### src/rtl/coh_ctrl_rr.sv
// N-CPU coherence controller and RAM arbiter: round-robin BusRd/BusRdX serialisation, writebacks and ifetches.
// Optional statistics counters are enabled with `define COH_STATS_EN.
module coh_ctrl_rr #(
    parameter int CPUS      = 2,
    parameter int SNOOP_LAT = 1
) (
    input  logic                   CLK,
    input  logic                   nRST,
    input  logic [CPUS-1:0]        iREN,
    input  logic [CPUS-1:0][31:0]  iaddr,
    input  logic [CPUS-1:0]        dREN,
    input  logic [CPUS-1:0]        dWEN,
    input  logic [CPUS-1:0][31:0]  daddr,
    input  logic [CPUS-1:0][31:0]  dstore,
    input  logic [CPUS-1:0]        cctrans,
    input  logic [CPUS-1:0]        ccwrite,
    input  logic [31:0]            ramload,
    input  logic [1:0]             ramstate,
    output logic [CPUS-1:0]        iwait,
    output logic [CPUS-1:0][31:0]  iload,
    output logic [CPUS-1:0]        dwait,
    output logic [CPUS-1:0][31:0]  dload,
    output logic [CPUS-1:0]        ccwait,
    output logic [CPUS-1:0]        ccinv,
    output logic [CPUS-1:0][31:0]  ccsnoopaddr,
    output logic                   ramREN,
    output logic                   ramWEN,
    output logic [31:0]            ramaddr,
    output logic [31:0]            ramstore
`ifdef COH_STATS_EN
    ,
    output logic [31:0]            stat_snoops,
    output logic [31:0]            stat_c2c,
    output logic [31:0]            stat_ramrd
`endif
);
    // state    | meaning
    // IDLE     | arbitrate coherence > writeback > ifetch
    // SNOOP    | snoopers frozen, waiting SNOOP_LAT cycles for ccwrite
    // C2C      | dirty snooper supplies the line, RAM updated in parallel
    // RAM_XFER | requester served from / to RAM
    typedef enum logic [1:0] {IDLE, SNOOP, C2C, RAM_XFER} state_t;

    localparam int IW = (CPUS > 1) ? $clog2(CPUS) : 1;
    localparam int CW = (SNOOP_LAT > 1) ? $clog2(SNOOP_LAT + 1) : 1;
    localparam logic [1:0] ACCESS = 2'b10;

    state_t          state, state_n;
    logic [IW-1:0]   req, req_n, sup, sup_n;
    logic [IW-1:0]   coh_ptr, coh_ptr_n, wb_ptr, wb_ptr_n, if_ptr, if_ptr_n;
    logic [IW-1:0]   coh_g, wb_g, if_g, sup_sel;
    logic [CW-1:0]   snoop_cnt, snoop_cnt_n;
    logic            has_sup;

    // First requester strictly after the pointer; descending scan lets the nearest one win.
    function automatic logic [IW-1:0] rr(input logic [CPUS-1:0] r, input logic [IW-1:0] p);
        logic [IW-1:0] g;
        g = p;
        for (int i = CPUS; i >= 1; i--) begin
            if (r[(int'(p) + i) % CPUS]) g = IW'((int'(p) + i) % CPUS);
        end
        return g;
    endfunction

    assign coh_g = rr(cctrans, coh_ptr);
    assign wb_g  = rr(dWEN, wb_ptr);
    assign if_g  = rr(iREN, if_ptr);

    always_ff @(posedge CLK) begin
        if (!nRST) begin
            state     <= IDLE;
            req       <= '0;
            sup       <= '0;
            coh_ptr   <= IW'(CPUS - 1);
            wb_ptr    <= IW'(CPUS - 1);
            if_ptr    <= IW'(CPUS - 1);
            snoop_cnt <= '0;
        end else begin
            state     <= state_n;
            req       <= req_n;
            sup       <= sup_n;
            coh_ptr   <= coh_ptr_n;
            wb_ptr    <= wb_ptr_n;
            if_ptr    <= if_ptr_n;
            snoop_cnt <= snoop_cnt_n;
        end
    end

    always_comb begin
        iwait       = '1;
        dwait       = '1;
        iload       = '0;
        dload       = '0;
        ccwait      = '0;
        ccinv       = '0;
        ccsnoopaddr = '0;
        ramREN      = 1'b0;
        ramWEN      = 1'b0;
        ramaddr     = '0;
        ramstore    = '0;
        state_n     = state;
        req_n       = req;
        sup_n       = sup;
        coh_ptr_n   = coh_ptr;
        wb_ptr_n    = wb_ptr;
        if_ptr_n    = if_ptr;
        snoop_cnt_n = snoop_cnt;
        has_sup     = 1'b0;
        sup_sel     = '0;

        if (state != IDLE) begin
            for (int k = 0; k < CPUS; k++) begin
                if (k != int'(req)) begin
                    ccsnoopaddr[k] = daddr[req];
                    ccwait[k]      = 1'b1;
                    ccinv[k]       = ccwrite[req];
                end
            end
        end

        case (state)
            IDLE: begin
                if (|cctrans) begin
                    req_n         = coh_g;
                    coh_ptr_n     = coh_g;
                    ccwait        = '1;
                    ccwait[coh_g] = 1'b0;
                    snoop_cnt_n   = '0;
                    state_n       = SNOOP;
                end else if (|dWEN) begin
                    ramWEN       = 1'b1;
                    ramaddr      = daddr[wb_g];
                    ramstore     = dstore[wb_g];
                    dwait[wb_g]  = (ramstate != ACCESS);
                    if (ramstate == ACCESS) wb_ptr_n = wb_g;
                end else if (|iREN) begin
                    ramREN  = 1'b1;
                    ramaddr = iaddr[if_g];
                    if (ramstate == ACCESS) begin
                        iwait[if_g] = 1'b0;
                        iload[if_g] = ramload;
                        if_ptr_n    = if_g;
                    end
                end
            end
            SNOOP: begin
                snoop_cnt_n = snoop_cnt + CW'(1);
                if (!cctrans[req]) begin
                    state_n = IDLE;
                end else if (snoop_cnt == CW'(SNOOP_LAT - 1)) begin
                    for (int k = CPUS - 1; k >= 0; k--) begin
                        if (k != int'(req) && ccwrite[k]) begin
                            has_sup = 1'b1;
                            sup_sel = IW'(k);
                        end
                    end
                    if (has_sup) begin
                        sup_n   = sup_sel;
                        state_n = C2C;
                    end else begin
                        state_n = RAM_XFER;
                    end
                end
            end
            C2C: begin
                dload[req] = dstore[sup];
                ramWEN     = 1'b1;
                ramaddr    = daddr[req];
                ramstore   = dstore[sup];
                dwait[req] = (ramstate != ACCESS);
                dwait[sup] = (ramstate != ACCESS);
                if (!cctrans[req]) state_n = IDLE;
            end
            RAM_XFER: begin
                ramREN     = dREN[req];
                ramWEN     = dWEN[req];
                ramaddr    = daddr[req];
                ramstore   = dstore[req];
                dload[req] = ramload;
                dwait[req] = (ramstate != ACCESS);
                if (!cctrans[req]) state_n = IDLE;
            end
            default: state_n = IDLE;
        endcase

        if (ramWEN) ramREN = 1'b0;
    end

`ifdef COH_STATS_EN
    always_ff @(posedge CLK) begin
        if (!nRST) begin
            stat_snoops <= '0;
            stat_c2c    <= '0;
            stat_ramrd  <= '0;
        end else begin
            if (state == IDLE && state_n == SNOOP)      stat_snoops <= stat_snoops + 32'd1;
            if (state == SNOOP && state_n == C2C)       stat_c2c    <= stat_c2c + 32'd1;
            if (state == SNOOP && state_n == RAM_XFER)  stat_ramrd  <= stat_ramrd + 32'd1;
        end
    end
`endif

endmodule

### config.mk
export PLATFORM = asap7
export DESIGN_NAME = coh_ctrl_rr
export DESIGN_NICKNAME = d
export VERILOG_FILES = /design/src/rtl/coh_ctrl_rr.sv
export SDC_FILE = /design/constraint.sdc
export NUM_CORES = 1
export LEC_CHECK = 0
export BUFFER_PORTS_ARGS = -buffer_cell BUFx4_ASAP7_75t_R
export CORE_AREA = 2.5 2.5 15.9 16.1
export CORNER = BC
export DETAILED_ROUTE_END_ITERATION = 12
export DIE_AREA = 0 0 18.4 18.6
export PLACE_DENSITY_LB_ADDON = 0.3
export SLEW_MARGIN = 20
export SYNTH_ARGS = -nofsm -noshare
export SYNTH_HDL_FRONTEND = slang
export SYNTH_SLANG_ARGS = --single-unit
### constraint.sdc
# times in ps, capacitances in fF
create_clock -name CLK -period 170 [get_ports CLK]
set_input_delay 8.5 -clock CLK [delete_from_list [all_inputs] [get_ports CLK]]
set_output_delay 8.5 -clock CLK [all_outputs]
set_load 1 [all_outputs]
### asap7_excerpts/config.mk
# Excerpt of asap7/config.mk
# The design's config.mk overrides what is set with ?=.
export DONT_USE_CELLS          = *x1p*_ASAP7* *xp*_ASAP7*
export DONT_USE_CELLS          += SDF* ICG*
export MIN_ROUTING_LAYER       ?= M2
export MIN_CLK_ROUTING_LAYER   ?= M4
export MAX_ROUTING_LAYER       ?= M7
### asap7_excerpts/tech.lef
# Excerpt of asap7/lef/asap7_tech_1x_201209.lef
LAYER M1
  TYPE ROUTING ;
  DIRECTION VERTICAL ;
  PITCH 0.036 ;
  WIDTH 0.018 ;
END M1
LAYER M2
  TYPE ROUTING ;
  DIRECTION HORIZONTAL ;
  WIDTH 0.018 ;
  PITCH 0.045 0.036 ;
END M2
LAYER M3
  TYPE ROUTING ;
  DIRECTION VERTICAL ;
  PITCH 0.036 ;
  WIDTH 0.018 ;
END M3
LAYER M4
  TYPE ROUTING ;
  DIRECTION HORIZONTAL ;
  PITCH 0.048 ;
  WIDTH 0.024 ;
END M4
LAYER M5
  TYPE ROUTING ;
  DIRECTION VERTICAL ;
  PITCH 0.048 ;
  WIDTH 0.024 ;
END M5
LAYER M6
  TYPE ROUTING ;
  DIRECTION HORIZONTAL ;
  PITCH 0.064 ;
  WIDTH 0.032 ;
END M6
LAYER M7
  TYPE ROUTING ;
  DIRECTION VERTICAL ;
  PITCH 0.064 ;
  WIDTH 0.032 ;
  TYPE ROUTING ;
  DIRECTION VERTICAL ;
END M7
# Excerpt of asap7/lef/asap7sc7p5t_28_R_1x_220121a.lef
SITE asap7sc7p5t
  CLASS CORE ;
  SIZE 0.054 BY 0.270 ;
END asap7sc7p5t
### asap7_excerpts/setRC.tcl
# Excerpt of asap7/setRC.tcl
# Resistance in kohm and capacitance in fF, per um of wire. Final timing uses extracted values instead.
set_layer_rc -layer M2 -resistance 4.62311E-02 -capacitance 1.84542E-01
set_layer_rc -layer M3 -resistance 3.63251E-02 -capacitance 1.53955E-01
set_layer_rc -layer M4 -resistance 2.03083E-02 -capacitance 1.89434E-01
set_layer_rc -layer M5 -resistance 1.93005E-02 -capacitance 1.71593E-01
set_layer_rc -layer M6 -resistance 1.18619E-02 -capacitance 1.76146E-01
set_layer_rc -layer M7 -resistance 1.25311E-02 -capacitance 1.47030E-01
set_wire_rc -signal -resistance 3.23151E-02 -capacitance 1.73323E-01
set_wire_rc -clock -resistance 5.13971E-02 -capacitance 1.44549E-01
### asap7_excerpts/cells.lib
/* Excerpt of the cell library that the flow read, with its values unchanged. Cells: for some kinds
   of gate, the type with the most instances after synthesis of the first run. Some cells of the
   worst setup path after synthesis of the first run are included. Delay tables are given for some
   arcs of that path, cut to the rows and columns near its slews and loads. Of an arc's conditions,
   only those that set its delay on the path are kept. The other tables are samples, cut to their
   first index points. All files have the units and conditions of the first. Everything else is left
   out. */
/* asap7/lib/NLDM/asap7sc7p5t_AO_RVT_FF_nldm_211120.lib.gz */
library (asap7sc7p5t_AO_RVT_FF_nldm_211120) {
  delay_model : table_lookup;
  capacitive_load_unit (1,ff);
  leakage_power_unit : "1pW";
  time_unit : "1ps";
  voltage_unit : "1V";
  nom_temperature : 0;
  nom_voltage : 0.77;
  operating_conditions (PVT_0P77V_0C) {
    process : 1;
    temperature : 0;
    voltage : 0.77;
  }
  lu_table_template (delay_template_7x7_x1) {
    variable_1 : input_net_transition;
    variable_2 : total_output_net_capacitance;
  }
  cell (AO21x1_ASAP7_75t_R) {
    area : 0.08748;
    leakage_power () {
      value : 82.0151;
    }
    pin (Y) {
      direction : output;
      function : "(A1 * A2) + (B)";
      max_capacitance : 46.08;
    }
    pin (A1) {
      direction : input;
      capacitance : 0.620008;
    }
    pin (A2) {
      direction : input;
      capacitance : 0.634173;
    }
    pin (B) {
      direction : input;
      capacitance : 0.634463;
    }
  }
  cell (AO222x2_ASAP7_75t_R) {
    area : 0.17496;
    pin (Y) {
      direction : output;
      function : "(A1 * A2) + (B1 * B2) + (C1 * C2)";
      max_capacitance : 92.16;
      timing () {
        related_pin : "A2";
        timing_sense : positive_unate;
        timing_type : combinational;
        when : "(A1 * B1 * !B2 * C1 * !C2)";
        cell_fall (delay_template_7x7_x1) {
          index_1 ("5, 10");
          index_2 ("1.44, 2.88");
          values ( \
            "31.2587, 34.398", \
            "32.3345, 35.4821" \
          );
        }
      }
    }
    pin (A1) {
      direction : input;
      capacitance : 0.612009;
    }
    pin (A2) {
      direction : input;
      capacitance : 0.577875;
    }
    pin (B1) {
      direction : input;
      capacitance : 0.608173;
    }
    pin (B2) {
      direction : input;
      capacitance : 0.561761;
    }
    pin (C1) {
      direction : input;
      capacitance : 0.652363;
    }
    pin (C2) {
      direction : input;
      capacitance : 0.609353;
    }
  }
}
/* asap7/lib/NLDM/asap7sc7p5t_INVBUF_RVT_FF_nldm_220122.lib.gz */
library (asap7sc7p5t_INVBUF_RVT_FF_nldm_211120) {
  lu_table_template (delay_template_7x7_x1) {
    variable_1 : input_net_transition;
    variable_2 : total_output_net_capacitance;
  }
  cell (BUFx2_ASAP7_75t_R) {
    area : 0.0729;
    leakage_power () {
      value : 86.9786;
    }
    pin (Y) {
      direction : output;
      function : "A";
      max_capacitance : 92.16;
    }
    pin (A) {
      direction : input;
      capacitance : 0.577042;
    }
  }
  cell (BUFx6f_ASAP7_75t_R) {
    area : 0.1458;
    pin (Y) {
      direction : output;
      function : "A";
      max_capacitance : 184.32;
      timing () {
        related_pin : "A";
        timing_sense : positive_unate;
        timing_type : combinational;
        cell_fall (delay_template_7x7_x1) {
          index_1 ("5, 10, 20");
          index_2 ("2.88, 5.76, 11.52");
          values ( \
            "11.6621, 13.293, 16.0337", \
            "13.3651, 14.9841, 17.745", \
            "16.4406, 18.0847, 20.795" \
          );
        }
      }
    }
    pin (A) {
      direction : input;
      capacitance : 1.33316;
    }
  }
}
/* asap7/lib/NLDM/asap7sc7p5t_OA_RVT_FF_nldm_211120.lib.gz */
library (asap7sc7p5t_OA_RVT_FF_nldm_211120) {
  lu_table_template (delay_template_7x7_x1) {
    variable_1 : input_net_transition;
    variable_2 : total_output_net_capacitance;
  }
  cell (OA211x2_ASAP7_75t_R) {
    area : 0.11664;
    pin (Y) {
      direction : output;
      function : "(A1 * B * C) + (A2 * B * C)";
      max_capacitance : 92.16;
      timing () {
        related_pin : "B";
        timing_sense : positive_unate;
        timing_type : combinational;
        when : "(A1 * A2 * C)";
        cell_fall (delay_template_7x7_x1) {
          index_1 ("5, 10, 20");
          index_2 ("1.44, 2.88, 5.76");
          values ( \
            "25.5709, 28.4498, 33.0229", \
            "27.1545, 30.0301, 34.6137", \
            "30.2822, 33.1619, 37.7473" \
          );
        }
      }
    }
    pin (A1) {
      direction : input;
      capacitance : 0.541166;
    }
    pin (A2) {
      direction : input;
      capacitance : 0.570419;
    }
    pin (B) {
      direction : input;
      capacitance : 0.437017;
    }
    pin (C) {
      direction : input;
      capacitance : 0.447261;
    }
  }
  cell (OA21x2_ASAP7_75t_R) {
    area : 0.10206;
    leakage_power () {
      value : 118.393;
    }
    pin (Y) {
      direction : output;
      function : "(A1 * B) + (A2 * B)";
      max_capacitance : 92.16;
    }
    pin (A1) {
      direction : input;
      capacitance : 0.618357;
    }
    pin (A2) {
      direction : input;
      capacitance : 0.64849;
    }
    pin (B) {
      direction : input;
      capacitance : 0.636321;
    }
  }
}
/* asap7/lib/NLDM/asap7sc7p5t_SIMPLE_RVT_FF_nldm_211120.lib.gz */
library (asap7sc7p5t_SIMPLE_RVT_FF_nldm_250407) {
  lu_table_template (delay_template_7x7) {
    variable_1 : input_net_transition;
    variable_2 : total_output_net_capacitance;
  }
  power_lut_template (power_template_7x7) {
    variable_1 : input_transition_time;
    variable_2 : total_output_net_capacitance;
  }
  cell (AND2x2_ASAP7_75t_R) {
    area : 0.08748;
    cell_leakage_power : 91.3895;
    leakage_power () {
      value : 91.3895;
    }
    pin (Y) {
      direction : output;
      function : "(A * B)";
      max_capacitance : 92.16;
      internal_power () {
        related_pin : "B";
        rise_power (power_template_7x7) {
          index_1 ("5, 10");
          index_2 ("1.44, 2.88");
          values ( \
            "0.577474, 0.596758", \
            "0.568742, 0.585598" \
          );
        }
      }
    }
    pin (A) {
      direction : input;
      capacitance : 0.565527;
    }
    pin (B) {
      direction : input;
      capacitance : 0.577011;
    }
  }
  cell (AND2x4_ASAP7_75t_R) {
    area : 0.1458;
    pin (Y) {
      direction : output;
      function : "(A * B)";
      max_capacitance : 184.32;
      timing () {
        related_pin : "A";
        timing_sense : positive_unate;
        timing_type : combinational;
        cell_fall (delay_template_7x7) {
          index_1 ("5, 10");
          index_2 ("2.88, 5.76, 11.52");
          values ( \
            "14.2719, 16.503, 20.3198", \
            "15.9704, 18.202, 22.021" \
          );
        }
      }
    }
    pin (A) {
      direction : input;
      capacitance : 1.12829;
    }
    pin (B) {
      direction : input;
      capacitance : 1.0873;
    }
  }
  cell (OR3x1_ASAP7_75t_R) {
    area : 0.08748;
    cell_leakage_power : 72.8067;
    leakage_power () {
      value : 72.8067;
    }
    pin (Y) {
      direction : output;
      function : "(A) + (B) + (C)";
      max_capacitance : 46.08;
    }
    pin (A) {
      direction : input;
      capacitance : 0.653695;
    }
    pin (B) {
      direction : input;
      capacitance : 0.613187;
    }
    pin (C) {
      direction : input;
      capacitance : 0.646268;
    }
  }
}
/* asap7/lib/NLDM/asap7sc7p5t_SEQ_RVT_FF_nldm_220123.lib */
library (asap7sc7p5t_SEQ_RVT_FF_nldm_220123) {
  lu_table_template (delay_template_7x7) {
    variable_1 : input_net_transition;
    variable_2 : total_output_net_capacitance;
  }
  cell (DFFHQNx1_ASAP7_75t_R) {
    area : 0.2916;
    pin (QN) {
      direction : output;
      function : "IQN";
      max_capacitance : 46.08;
      timing () {
        related_pin : "CLK";
        timing_sense : non_unate;
        timing_type : rising_edge;
        cell_fall (delay_template_7x7) {
          index_1 ("5, 10, 20");
          index_2 ("0.72, 1.44, 2.88");
          values ( \
            "32.221, 35.789, 41.5655", \
            "33.746, 37.3171, 43.095", \
            "36.461, 40.0331, 45.8049" \
          );
        }
      }
    }
    pin (CLK) {
      direction : input;
      capacitance : 0.52201;
    }
    pin (D) {
      direction : input;
      capacitance : 0.62135;
    }
    ff (IQN,IQNN) {
      clocked_on : "CLK";
      next_state : "!D";
    }
  }
}
After elaboration in Yosys (flattened, before gate mapping)
Index checks and enable logic that the tools add are counted.
{ "word_totals": {"word_cells": 190, "inputBits": 238, "register_bits": 8, "output_inout_bits": 266} }
{ "classes": {"bitwise": 19, "n_reduce_logical": 20, "addsub": 7, "order_cmp": 16, "n_mux": 113, "eq_ne": 8} }
{ "ops": {"columns": ["operator", "n"], "rows": [
  ["32-bit 2-to-1 mux", 21],
  ["64-bit 2-to-1 mux", 6],
  ["64-bit bitwise AND", 3],
  ["64-bit one-hot mux with 2 select lines", 1],
  ["32-bit one-hot mux with 3 select lines", 1],
  ["32-bit demux with 1-bit select", 2],
  ["32-bit one-hot mux with 2 select lines", 1],
  ["1-bit 2-to-1 mux", 55],
  ["2-bit 2-to-1 mux", 15],
  ["2-bit by 3-bit less-than comparator with 1-bit output (second input constant)", 6],
  ["2-bit one-hot mux with 3 select lines", 2],
  ["1-bit by 2-bit less-than comparator with 1-bit output (second input constant)", 5],
  ["2-bit NOT", 4],
  ["4-bit AND reduction", 2],
  ["2-bit OR reduction", 4],
  ["1-bit adder (second input constant)", 7],
  ["1-bit logical AND", 7],
  ["1-bit bitwise AND (first input constant)", 6],
  ["2-bit == test (second input constant)", 3],
  ["2-bit inequality test (second input constant)", 3],
  ["1-bit demux with 1-bit select", 5],
  ["1-bit greater-or-equal comparator (second input constant)", 5],
  ["5-bit AND reduction", 1],
  ["1-bit NOT", 4],
  ["10 further kinds", 14]
]} }

Logic depth before layout (Yosys ltp)
Gate-level depths: netlist of the first run.
{ "logic_depth": {"word_depth": 17, "ltp_mapped": 8} }

Worst setup path before layout of the first run
No wires, ideal clock.
{ "synth_timing": {"path_kind": "flip-flop to output port", "startpoint": "register state[1]", "endpoint": "output ramaddr[21]", "slack_ps": -26.6, "t_arrival_ps": 188.1, "path_buffers": 4, "path_stages_with_launch": 9, "t_required_ps": 161.5, "cell_sequence": "DFFHQNx1 BUFx6f AND2x4 OA211x2 BUFx6f AO21x2 BUFx6f BUFx6f AO222x2"} }
{ "synth_between": {"elab_chain_len": 3, "elab_cells_between_ends": 5, "cone_classes": "2 x eq/ne; 1 x mux; 2 x reduce/logical"} }
{ "synth_rtl": {"columns": ["item", "line_no", "source"], "rows": [
  ["start: declaration", "48", "state_t state, state_n;"],
  ["start signal: assignment", "79", "state <= state_n;"],
  ["2-bit == test", "121", "case (state)"],
  ["2-bit OR reduction (no line)", null, null],
  ["32-bit one-hot mux with 2 select lines *", "121", null],
  ["end: declaration", "28", "output logic [31:0] ramaddr,"]
]} }
Every way passes the cells marked *; elsewhere a longest branch is shown, timed or not.

Worst setup path after layout of the first run
{ "layout_timing": {"startpoint": "register state[1]", "endpoint": "output ramaddr[24]"} }
The elaborated chain is that of the path after synthesis.

Use of the excerpt's cells after synthesis of the first run
{ "synth_cell_usage": {"columns": ["cell_type", "n", "area_um2"], "rows": [
  ["AND2x2", 173, 15.134],
  ["AO21x1", 79, 6.911],
  ["BUFx2", 67, 4.884],
  ["OA21x2", 37, 3.776],
  ["OR3x1", 35, 3.062],
  ["AO222x2", 29, 5.074],
  ["DFFHQNx1", 8, 2.333],
  ["BUFx6f", 7, 1.021],
  ["OA211x2", 6, 0.700],
  ["AND2x4", 1, 0.146],
  ["other types (14)", 191, 18.312],
  ["all cells", 633, 61.353]
]} }

Slew, load and delay along the worst setup path after synthesis of the first run
No wires, ideal clock.
{ "synth_launch": {"path_kind": "flip-flop to output port", "launch_clock_arrival_ps": 0.0} }
{ "synth_path_arcs": {"columns": ["cell_type", "pins", "edges", "in_slew_ps", "fanout", "load_cap_fF", "arc_delay_ps", "t_out_ps"], "rows": [
  ["DFFHQNx1", "CLK->QN", "rise->fall", 0.0, 1, 1.33, 33.7, 33.7],
  ["BUFx6f", "A->Y", "fall->fall", 16.7, 8, 6.76, 17.5, 51.2],
  ["AND2x4", "A->Y", "fall->fall", 9.4, 5, 3.15, 16.0, 67.2],
  ["OA211x2", "B->Y", "fall->fall", 7.5, 1, 1.33, 26.1, 93.3],
  ["BUFx6f", "A->Y", "fall->fall", 11.0, 8, 4.98, 14.8, 108.2],
  ["AO21x2", "A1->Y", "fall->fall", 7.7, 2, 1.91, 19.0, 127.2],
  ["BUFx6f", "A->Y", "fall->fall", 9.6, 10, 6.53, 15.2, 142.4],
  ["BUFx6f", "A->Y", "fall->fall", 9.0, 10, 5.78, 14.6, 157.1],
  ["AO222x2", "A2->Y", "fall->fall", 8.3, 1, 1.00, 31.0, 188.1]
]} }
{ "synth_capture": {"t_arrival_ps": 188.1, "t_required_ps": 161.5, "slack_ps": -26.6} }

==> run metrics, run 1 <==
vias per cell=about 7.9; clk sinks=8; TritonCTS clock tree=built; RePlAce Congestion=0.649; M2 Track Usage GR=0.255; status=complete, but fails checks; Fin Hold WS=6.01 ps; Die Wd=approximately 18 um; CP Capture Type=primary output; vias in the first global route=8432; site row count=49; Pleak=between 100 and 150 nW; crit-path leading delay family=compound AO/OA/AOI/OAI gates; Avg Cell Area, Syn=between 0.09 and 0.1 um2; GRT Util Overall=0.148; WL M4=roughly 1000 um; R2R Path End=wb_ptr$_SDFFE_PN1P_; Cell Area, Synth=61.4 um2; drt drc=0; post-route core utilization=0.816; most common cell type on the critical path=BUFx6f; M4 Usage GRT=0.142; FF-to-FF setup slack=-32 ps; Final Hold Fails=0; # setup viols final=268; Final WS setup=-66.0 ps; critical path type=flip-flop to primary output; critical path, cell by cell=AND2x4, OA211x2, AO21x2, BUFx6f, AO222x2, BUFx6f; via count=10100; gr busiest metal=M2; I/O Buffers=503; H-tree depth=1; fmax=4.24 GHz; Critical Path RT=around 160 ps; Top Ports=504; total grt overflow=0; WL final=5010 um; hold crit path type=input pin to flip-flop; Layout Nets=1427; M3 routed WL=1910 um; M2 wire length=approximately 1400 um; DPL Wire Length=3800 um; clk_skew=1.13 ps; critical path launch point=state[1]$_SDFFE_PN0P_; Levels on crit path=6; DRT antenna net count=0; largest net degree at the start of global routing=35; Die Ht=18.6 um; delay of the slowest cell on the worst path=42 ps; Final Slew Violations=0; final worst-path cycle share=1.39; synth-to-layout area growth=135%; number of distinct library cells after synthesis=24; Reg-to-Reg Start=state[1]$_SDFFE_PN0P_; Rel. slew slack=0.838; die area=approximately 340 um2; Worst Path Arrival=227 ps; final worst path period need=236 ps; Mapped Cells=633; commonest non-fill, non-tap cells in the layout=BUFx4, BUFx6f, AND2x4; clock slew at reported path FFs=roughly 11 ps; failing checks=negative setup slack; Synth Register Bits=8; slowest cell on the critical path=DFFHQNx1; first-pass GRT wire length=slightly above 6000 um; 1st-pass router iterations=4; Post-DP Area=121 um2; commonest non-fill, non-tap cell in the layout=BUFx4; Max-Cap Viols=0; Initial Utilization=0.348; Worst setup SP type=flip-flop; Core Area=approximately 180 um2; crit path capture=ramaddr[24]; syn nets=871; share of cells above drive strength 1=0.783; reg2reg path depth=9; Crit path buffers/inverters=2; crit path max fanout=6; Root Buffer=BUFx4; DP Worst Slack=-28.6 ps; Final Cell Area=144 um2; yosys warns=1; worst skew pair latency=35 ps; M3 GRT Util=0.238; ant diodes=0; drt initial violations=255; total CTS buffers=3; sequential-to-total area share from yosys stat=0.0380; Worst Tran Pin Value=between 50 and 60 ps; RSZ-0062 raised after global routing=true; clock buffer depth=2; IR drop worst, VDD=4.29 mV; Pwr Density=10500 nW/um2; drt wl/cell=3.90 um
-- layer usage --
| layer | part of all wire | up-vias |
|---|---|---|
| M5 | 0.13 | 26 |
| M4 | 0.20 | 362 |
| M7 | 0.00020 | - |
| M6 | 0.0026 | 16 |
| M3 | 0.38 | 1240 |
| M1 | - | 3404 |
| M2 | 0.28 | 5055 |
-- power breakdown --
| group | total (W) | internal, W | switching [W] |
|---|---|---|---|
| Clock | 0.0000688 | 0.0000420 | 0.0000268 |
| Sequential | 0.0000870 | 0.0000803 | 0.00000663 |
| Combinational | 0.00135 | 0.000830 | 0.000521 |
| Total | 0.00151 | 0.000952 | 0.000554 |
-- final cells by class --
type                    count  area (um2)
inverters                  11       0.583
well taps                  98        2.86
clock buffers               3       0.306
flip-flops and latches      8        2.35
fillers                   653        32.5
repair buffers            626        77.7
multi-input cells         539        60.2
-- sequential cells by signal, indices dropped and copies added, names as in the netlist --
name       flops
state          2
coh_ptr        1
req            1
sup            1
if_ptr         1
snoop_cnt      1
wb_ptr         1
-- cell usage after synthesis --
cell | instances | area (um2)
OA211x2 | 6 | 0.700
AO21x2 | 1 | 0.102
OR3x1 | 35 | 3.06
AO222x2 | 29 | 5.07
AO21x1 | 79 | 6.91
DFFHQNx1 | 8 | 2.33
AND2x2 | 173 | 15.1
NOR2x2 | 1 | 0.146
BUFx2 | 67 | 4.88
OR2x2 | 3 | 0.262
OAI21x1 | 2 | 0.233
AND3x1 | 105 | 9.19
BUFx3 | 1 | 0.0875
AO221x1 | 5 | 0.729
AND4x1 | 3 | 0.306
OR4x1 | 2 | 0.204
AND2x4 | 1 | 0.146
AO22x1 | 33 | 4.33
NAND2x1 | 13 | 1.14
OA21x2 | 37 | 3.78
AOI21x1 | 5 | 0.583
BUFx6f | 7 | 1.02
INVx1 | 11 | 0.481
NOR2x1 | 6 | 0.525
-- worst reg2reg max path: stages, from the launching register on --
cell      delay (ps)
DFFHQNx1          43
BUFx3             20
BUFx6f            19
BUFx6f            15
NAND2x2            9
OR4x1             30
BUFx3             17
BUFx6f            13
OR3x1             20
AO21x1            15
-- how the worst min path moves through the flow --
stage | start | end | slack [ps] | depth (start not counted)
6_report | nRST | req$_SDFFE_PN0P_ | 6 | 3
5_1_grt | nRST | req$_SDFFE_PN0P_ | 6 | 3
4_1_cts | nRST | state[0]$_SDFFE_PN0P_ | 6 | 3
3_5_place_dp | nRST | state[0]$_SDFFE_PN0P_ | 31 | 2
3_3_place_gp | nRST | req$_SDFFE_PN0P_ | 31 | 2
2_1_floorplan | nRST | req$_SDFFE_PN0P_ | 9 | 1
-- cell families (layout without fill, tap and decap cells) --
family                 after synthesis  after routing  share of synthesized area
AO/OA/AOI/OAI                      197            197                      0.366
buffers and inverters               86            640                      0.106
flip-flops                           8              8                     0.0380
AND/OR/NAND/NOR                    342            342                      0.491
-- repair_timing --
action,in CTS,in global routing
cloned,14,16
gates resized for setup,289,356
hold buffers,1,0
pin swaps,108,88
setup buffers,10,20
setup endpoints to repair,267,268
endpoints found under the hold margin,3,0
-- stage by stage --
| step | cells | total power, W | setup TNS (ps) |
|---|---|---|---|
| 2_1_floorplan | 633 | 0.000616 | -1761 |
| 3_3_place_gp | 1227 | 0.00116 | -4644 |
| 3_5_place_dp | 1227 | 0.00117 | -4864 |
| 4_1_cts | 1255 | 0.00140 | -13318 |
| 5_1_grt | 1285 | 0.00154 | -15839 |
| 6_report | 1285 | 0.00151 | -15106 |
No activity file was read; power rests on OpenSTA's default activity.
==> run 2, diff against run 1 <==
--- a/config.mk
+++ b/config.mk
@@ -11,6 +11,7 @@
 export DETAILED_ROUTE_END_ITERATION = 12
 export DIE_AREA = 0 0 18.4 18.6
 export PLACE_DENSITY_LB_ADDON = 0.3
+export RECOVER_POWER = 25
 export SLEW_MARGIN = 20
 export SYNTH_ARGS = -nofsm -noshare
 export SYNTH_HDL_FRONTEND = slang
==> run 2 against run 1 <==
  * Combinational power about the same
  * Clock-buffer cell count unchanged
  * Non-clock buffer count unchanged
  * Largest power group unchanged
  * Die area unchanged
  * Maximum frequency about the same
  * Cell count unchanged
  * The flow still finishes with violations (negative setup slack)
  * Design area about the same
==> run metrics, run 2 (synthesis results as in run 1) <==
Final Hold Fails=0 (unchanged); site row count=49 (unchanged); WL final=5020 um (about the same); I/O Buffers=503 (unchanged); vias per cell=7.86 (about the same); total CTS buffers=3 (unchanged); Worst Path Arrival=227 ps (about the same); max FFs per register=2 (unchanged); slowest cell on the critical path=DFFHQNx1; Max-Cap Viols=0 (unchanged); placed cell count=1227 (unchanged); fmax=4.24 GHz (about the same); total grt overflow=0 (unchanged); # setup viols final=268 (unchanged); CP Capture Type=primary output; Rel. slew slack=0.781 (-0.0576); synth-to-layout area growth=135% (about the same); Worst Tran Pin Value=70.2 ps (+18.4 ps); Final Slew Violations=0 (unchanged); IR drop worst, VDD=4.29 mV (about the same); status=complete, but fails checks; Initial Utilization=0.348 (unchanged); clk sinks=8 (unchanged); worst skew pair latency=35 ps (about the same); clock buffer depth=2 (unchanged); die area=342 um2 (unchanged); Die Wd=18.4 um (unchanged); Pwr Total=0.00151 W (about the same); Top Ports=504 (unchanged); Final WS setup=-66.0 ps (+0.0157 ps); Pwr Density=10500 nW/um2 (about the same); crit path max fanout=6 (unchanged); drt drc=0 (unchanged); RSZ-0062 raised after global routing=true; clk_skew=1.11 ps (-0.0133 ps); M2 wire length=1400 um (+0.36%); Layout fillers=654 (+0.15%); Pleak=138 nW (about the same); share of cells above drive strength 1=0.783 (unchanged); delay of the slowest cell on the worst path=42 ps (about the same); vias in the first global route=8432 (unchanged); ant diodes=0 (unchanged); H-tree depth=1 (unchanged); TritonCTS clock tree=built; Worst setup SP type=flip-flop; Layout Cells excl Fill=1285 (unchanged); commonest non-fill, non-tap cells in the layout=BUFx4, BUFx6f, AND2x4; via count=10100 (-0.0099%); Critical Path RT=162 ps (about the same); drt wl/cell=3.90 um (about the same); Core Area=176 um2 (unchanged); DRT antenna net count=0 (unchanged); first-pass GRT wire length=6070 um (unchanged); final worst-path cycle share=1.39 (about the same); largest net degree at the start of global routing=35 (unchanged); failing checks=negative setup slack; clock slew at reported path FFs=11 ps (about the same); most common cell type on the critical path=BUFx6f; M3 routed WL=1900 um (-0.37%); final worst path period need=236 ps (-0.0157 ps); Layout Nets=1427 (unchanged); DPL Wire Length=3800 um (unchanged); hold crit path type=input pin to flip-flop; WL M4=1030 um (about the same); Die Ht=18.6 um (unchanged); commonest non-fill, non-tap cell in the layout=BUFx4; drt initial violations=256 (+0.39%); 1st-pass router iterations=5 (+1); Root Buffer=BUFx4; Top reg by flops=state; critical path, cell by cell=AND2x4, OA211x2, AO21x2, BUFx6f, AO222x2, BUFx6f; GRT Util Overall=0.148 (unchanged); post-route core utilization=0.816 (about the same); RePlAce Congestion=0.649 (unchanged); critical path type=flip-flop to primary output
-- run 2: cell types whose count changed in the layout (fill, tap and decap cells not counted) --
cell / change
BUFx3: -1
BUFx2: +1
-- run 2: metal layers --
metal  up-vias  GRT usage  part of all wire
M1        3404          -                 -
M2        5056      0.255              0.28
M3        1237      0.238              0.38
M4         367      0.142              0.20
M6          16          0            0.0016
M7           -          0           0.00020
M5          22      0.110              0.13
-- run 2: final timing paths --
check / from / endpoint / slack (ps) / cells after the start
worst min register to register: snoop_cnt$_SDFFE_PN0P_ / snoop_cnt$_SDFFE_PN0P_ / 50 / 2
worst min-delay path: nRST / req$_SDFFE_PN0P_ / 6 / 3
worst max-delay path: state[1]$_SDFFE_PN0P_ / ramaddr[24] / -66 / 6
worst max register to register: state[1]$_SDFFE_PN0P_ / wb_ptr$_SDFFE_PN1P_ / -32 / 9
-- run 2: timing repair --
action	in CTS	in global routing
cloned	14	16
hold buffers	1	0
setup buffers	10	20
endpoints found under the setup margin	267	268
endpoints found under the hold margin	3	0
pin swaps	108	88
resized for setup	289	356
-- run 2: metrics by stage --
stage | instance area [um2] | setup WS, ps | TNS (ps) | hold WS (ps)
global placement | 121 | -26.8 | -4644 | 30.8
detailed placement | 121 | -28.6 | -4864 | 30.9
global route | 144 | -68.3 | -15843 | 6.41
floorplan | 66.2 | -26.1 | -1761 | 8.73
CTS | 130 | -61.1 | -13318 | 5.75
finish | 144 | -66.0 | -15096 | 6.03
-- run 2: report_power, final --
part / switching (W) / internal [W] / total [W]
clock network: 0.0000267 / 0.0000420 / 0.0000687
registers: 0.00000663 / 0.0000803 / 0.0000870
logic: 0.000521 / 0.000830 / 0.00135
total: 0.000554 / 0.000952 / 0.00151
-- run 2: cell type report --
cell class              instances  area (um2)  share of cell area
clock buffers                   3       0.306             0.00213
inverters                      11       0.583             0.00405
multi-input cells             539        60.2               0.418
flip-flops and latches          8        2.35              0.0163
well taps                      98        2.86              0.0198
repair buffers                626        77.7               0.540
-- run 2: worst max-delay path, delay by kind of cell, from the launching register on --
kind / cells / cell delay, ps
compound gates: 3 / 95
buf+inv: 2 / 32
flops: 1 / 42
simple gates: 1 / 20
==> run 3, diff against run 2 <==
--- a/config.mk
+++ b/config.mk
@@ -6,10 +6,10 @@
 export NUM_CORES = 1
 export LEC_CHECK = 0
 export BUFFER_PORTS_ARGS = -buffer_cell BUFx4_ASAP7_75t_R
-export CORE_AREA = 2.5 2.5 15.9 16.1
+export CORE_AREA = 2.5 2.5 14.7 14.9
 export CORNER = BC
 export DETAILED_ROUTE_END_ITERATION = 12
-export DIE_AREA = 0 0 18.4 18.6
+export DIE_AREA = 0 0 17.2 17.4
 export PLACE_DENSITY_LB_ADDON = 0.3
 export RECOVER_POWER = 25
 export SLEW_MARGIN = 20
==> constraint.sdc (replaced) <==
# times in ps, capacitances in fF
create_clock -name CLK -period 290 [get_ports CLK]
set_input_delay 14.5 -clock CLK [delete_from_list [all_inputs] [get_ports CLK]]
set_output_delay 14.5 -clock CLK [all_outputs]
set_load 1 [all_outputs]
==> run 3 against run 2 <==
  * The run now ends clean
  * Critical endpoint is now ccsnoopaddr[60]
  * Clock power shrank 44%
  * Flip-flop and latch count did not move
  * Critical path type unchanged
  * Utilization is 6.1 points lower
  * Setup slack improved by 70 ps
  * Largest power group unchanged
==> run metrics, run 3 (synthesis results as in run 1) <==
Die Wd=17.2 um (-6.5%); crit-path leading delay family=buffers and inverters; Layout fillers=863 (+32%); Pwr Density=6000 nW/um2 (-43%); DRT antenna net count=0 (unchanged); final worst-path cycle share=0.985; Reg-to-Reg Start=req$_SDFFE_PN0P_; commonest non-fill, non-tap cell in the layout=BUFx4; multi-input logic area=52.6 um2 (-13%); DPL Wire Length=3760 um (-0.94%); Top Ports=504 (unchanged); M3 routed WL=1610 um (-15%); hold crit path type=input pin to flip-flop; drt wl/cell=3.66 um (-6.1%); WL final=4300 um (-14%); I/O Buffers=503 (unchanged); critical path launch point=state[1]$_SDFFE_PN0P_; Die Ht=17.4 um (-6.5%); final worst path period need=286 ps; critical path type=flip-flop to primary output; Final Slew Violations=0 (unchanged); site row count=45 (-8.2%); placed cell count=1169 (-4.7%); 1st-pass router iterations=4 (-1); share of cells above drive strength 1=0.719 (-0.0633); # setup viols final=0 (-100%); WL M4=978 um (-4.8%); status=finished clean; clk_skew=0.868 ps (-0.246 ps); Root Buffer=BUFx4; Worst Tran Pin Value=153 ps (+83.3 ps); min-delay src=nRST; total CTS buffers=3 (unchanged); Worst setup SP type=flip-flop; critical path, cell by cell=BUFx3, NAND2x2, BUFx3, AND3x1, BUFx4; GRT Util Overall=0.162 (+0.0137); Fin Hold WS=12.2 ps (+6.21 ps); Initial Utilization=0.416 (+0.0679); delay of the slowest cell on the worst path=51 ps (+9 ps); worst skew pair latency=35 ps (about the same); clk sinks=8 (unchanged); ant diodes=0 (unchanged); M2 wire length=1140 um (-19%); TritonCTS clock tree=built; Layout Nets=1323 (-7.3%); most common cell type on the critical path=BUFx3; Post-DP Area=111 um2 (-8.0%); slowest cell on the critical path=BUFx3; total grt overflow=0 (unchanged); Core Area=148 um2 (-16%); fmax=3.50 GHz; IR drop worst, VDD=2.21 mV (-49%); synth-to-layout area growth=81.6%; via count=8994 (-11%); Final Hold Fails=0 (unchanged); Worst Path Arrival=271 ps (+44 ps); clock buffer depth=2 (unchanged); vias per cell=7.67 (-2.5%); Top reg by flops=state; first-pass GRT wire length=5760 um (-5.1%); Register Area=2.33 um2 (-0.62%); Rel. slew slack=0.520 (-0.260); vias in the first global route=7726 (-8.4%); RePlAce Congestion=0.636 (-2.0%); Crit path buffers/inverters=3 (+1); Final Cell Area=111 um2 (-23%); Layout Cells excl Fill=1173 (-8.7%); die area=299 um2 (-13%); commonest non-fill, non-tap cells in the layout=BUFx4, AND2x2, AND3x1; crit path max fanout=68 (+62); Pleak=87.5 nW (-37%); CP Capture Type=primary output; Fin Setup TNS=0 ps (+15096 ps); setup bufs post-CTS=0 (-10); Max-Cap Viols=0 (unchanged); Pwr Total=0.000668 W (-56%); RSZ-0062 raised after global routing=false; drt initial violations=326 (+27%); max FFs per register=2 (unchanged); largest net degree at the start of global routing=69 (+97%); drt drc=0 (unchanged); H-tree depth=1 (unchanged); clock slew at reported path FFs=10 ps (about the same); Critical Path RT=276 ps (+114 ps)
## run 3: cell type report
type	count	share of cell area
multi-input cells	539	0.473
clock buffers	3	0.00275
inverters	11	0.00432
repair buffers	522	0.476
flip-flops and latches	8	0.0209
well taps	90	0.0236
## run 3: path summary, 6_finish.rpt
| check | endpoint | slack (ps) | cells past startpoint |
|---|---|---|---|
| max | ccsnoopaddr[60] | 4 | 5 |
| min | snoop_cnt$_SDFFE_PN0P_ | 12 | 3 |
| max reg2reg | state[0]$_SDFFE_PN0P_ | 90 | 5 |
| min reg2reg | snoop_cnt$_SDFFE_PN0P_ | 53 | 2 |
## run 3: metrics by stage
step | worst slack, ps | utilization
final | 4.22 | 0.755
after CTS | 4.47 | 0.755
after floorplan | 87.4 | -
after global placement | 36.0 | 0.752
after detailed placement | 29.0 | 0.752
after global routing | 1.39 | 0.755
## run 3: what timing repair did
| action | CTS | global route |
|---|---|---|
| pin swaps | 0 | 0 |
| hold buffers | 1 | 0 |
| gates resized for setup | 1 | 1 |
| endpoints found under the hold margin | 1 | 0 |
| endpoints found under the setup margin | 32 | 32 |
## run 3: routing by layer
layer,part of all wire,vias up,GRT usage
M6,0.00023,0,0
M7,0,-,0
M3,0.38,1063,0.265
M4,0.23,347,0.162
M5,0.13,8,0.111
M2,0.26,4380,0.272
M1,-,3196,-
## run 3: worst register-to-register path: cells and delay by family, from the launching register on
kind                   cells  stage delay, ps
buffers and inverters      2              59
AOI/OAI and AO/OA          3              92
DFF                        1              46
## run 3: power breakdown
group | internal [W] | switching (W) | total, W
combinational | 0.000348 | 0.000231 | 0.000579
sequential | 0.0000471 | 0.00000353 | 0.0000506
clock | 0.0000246 | 0.0000141 | 0.0000387
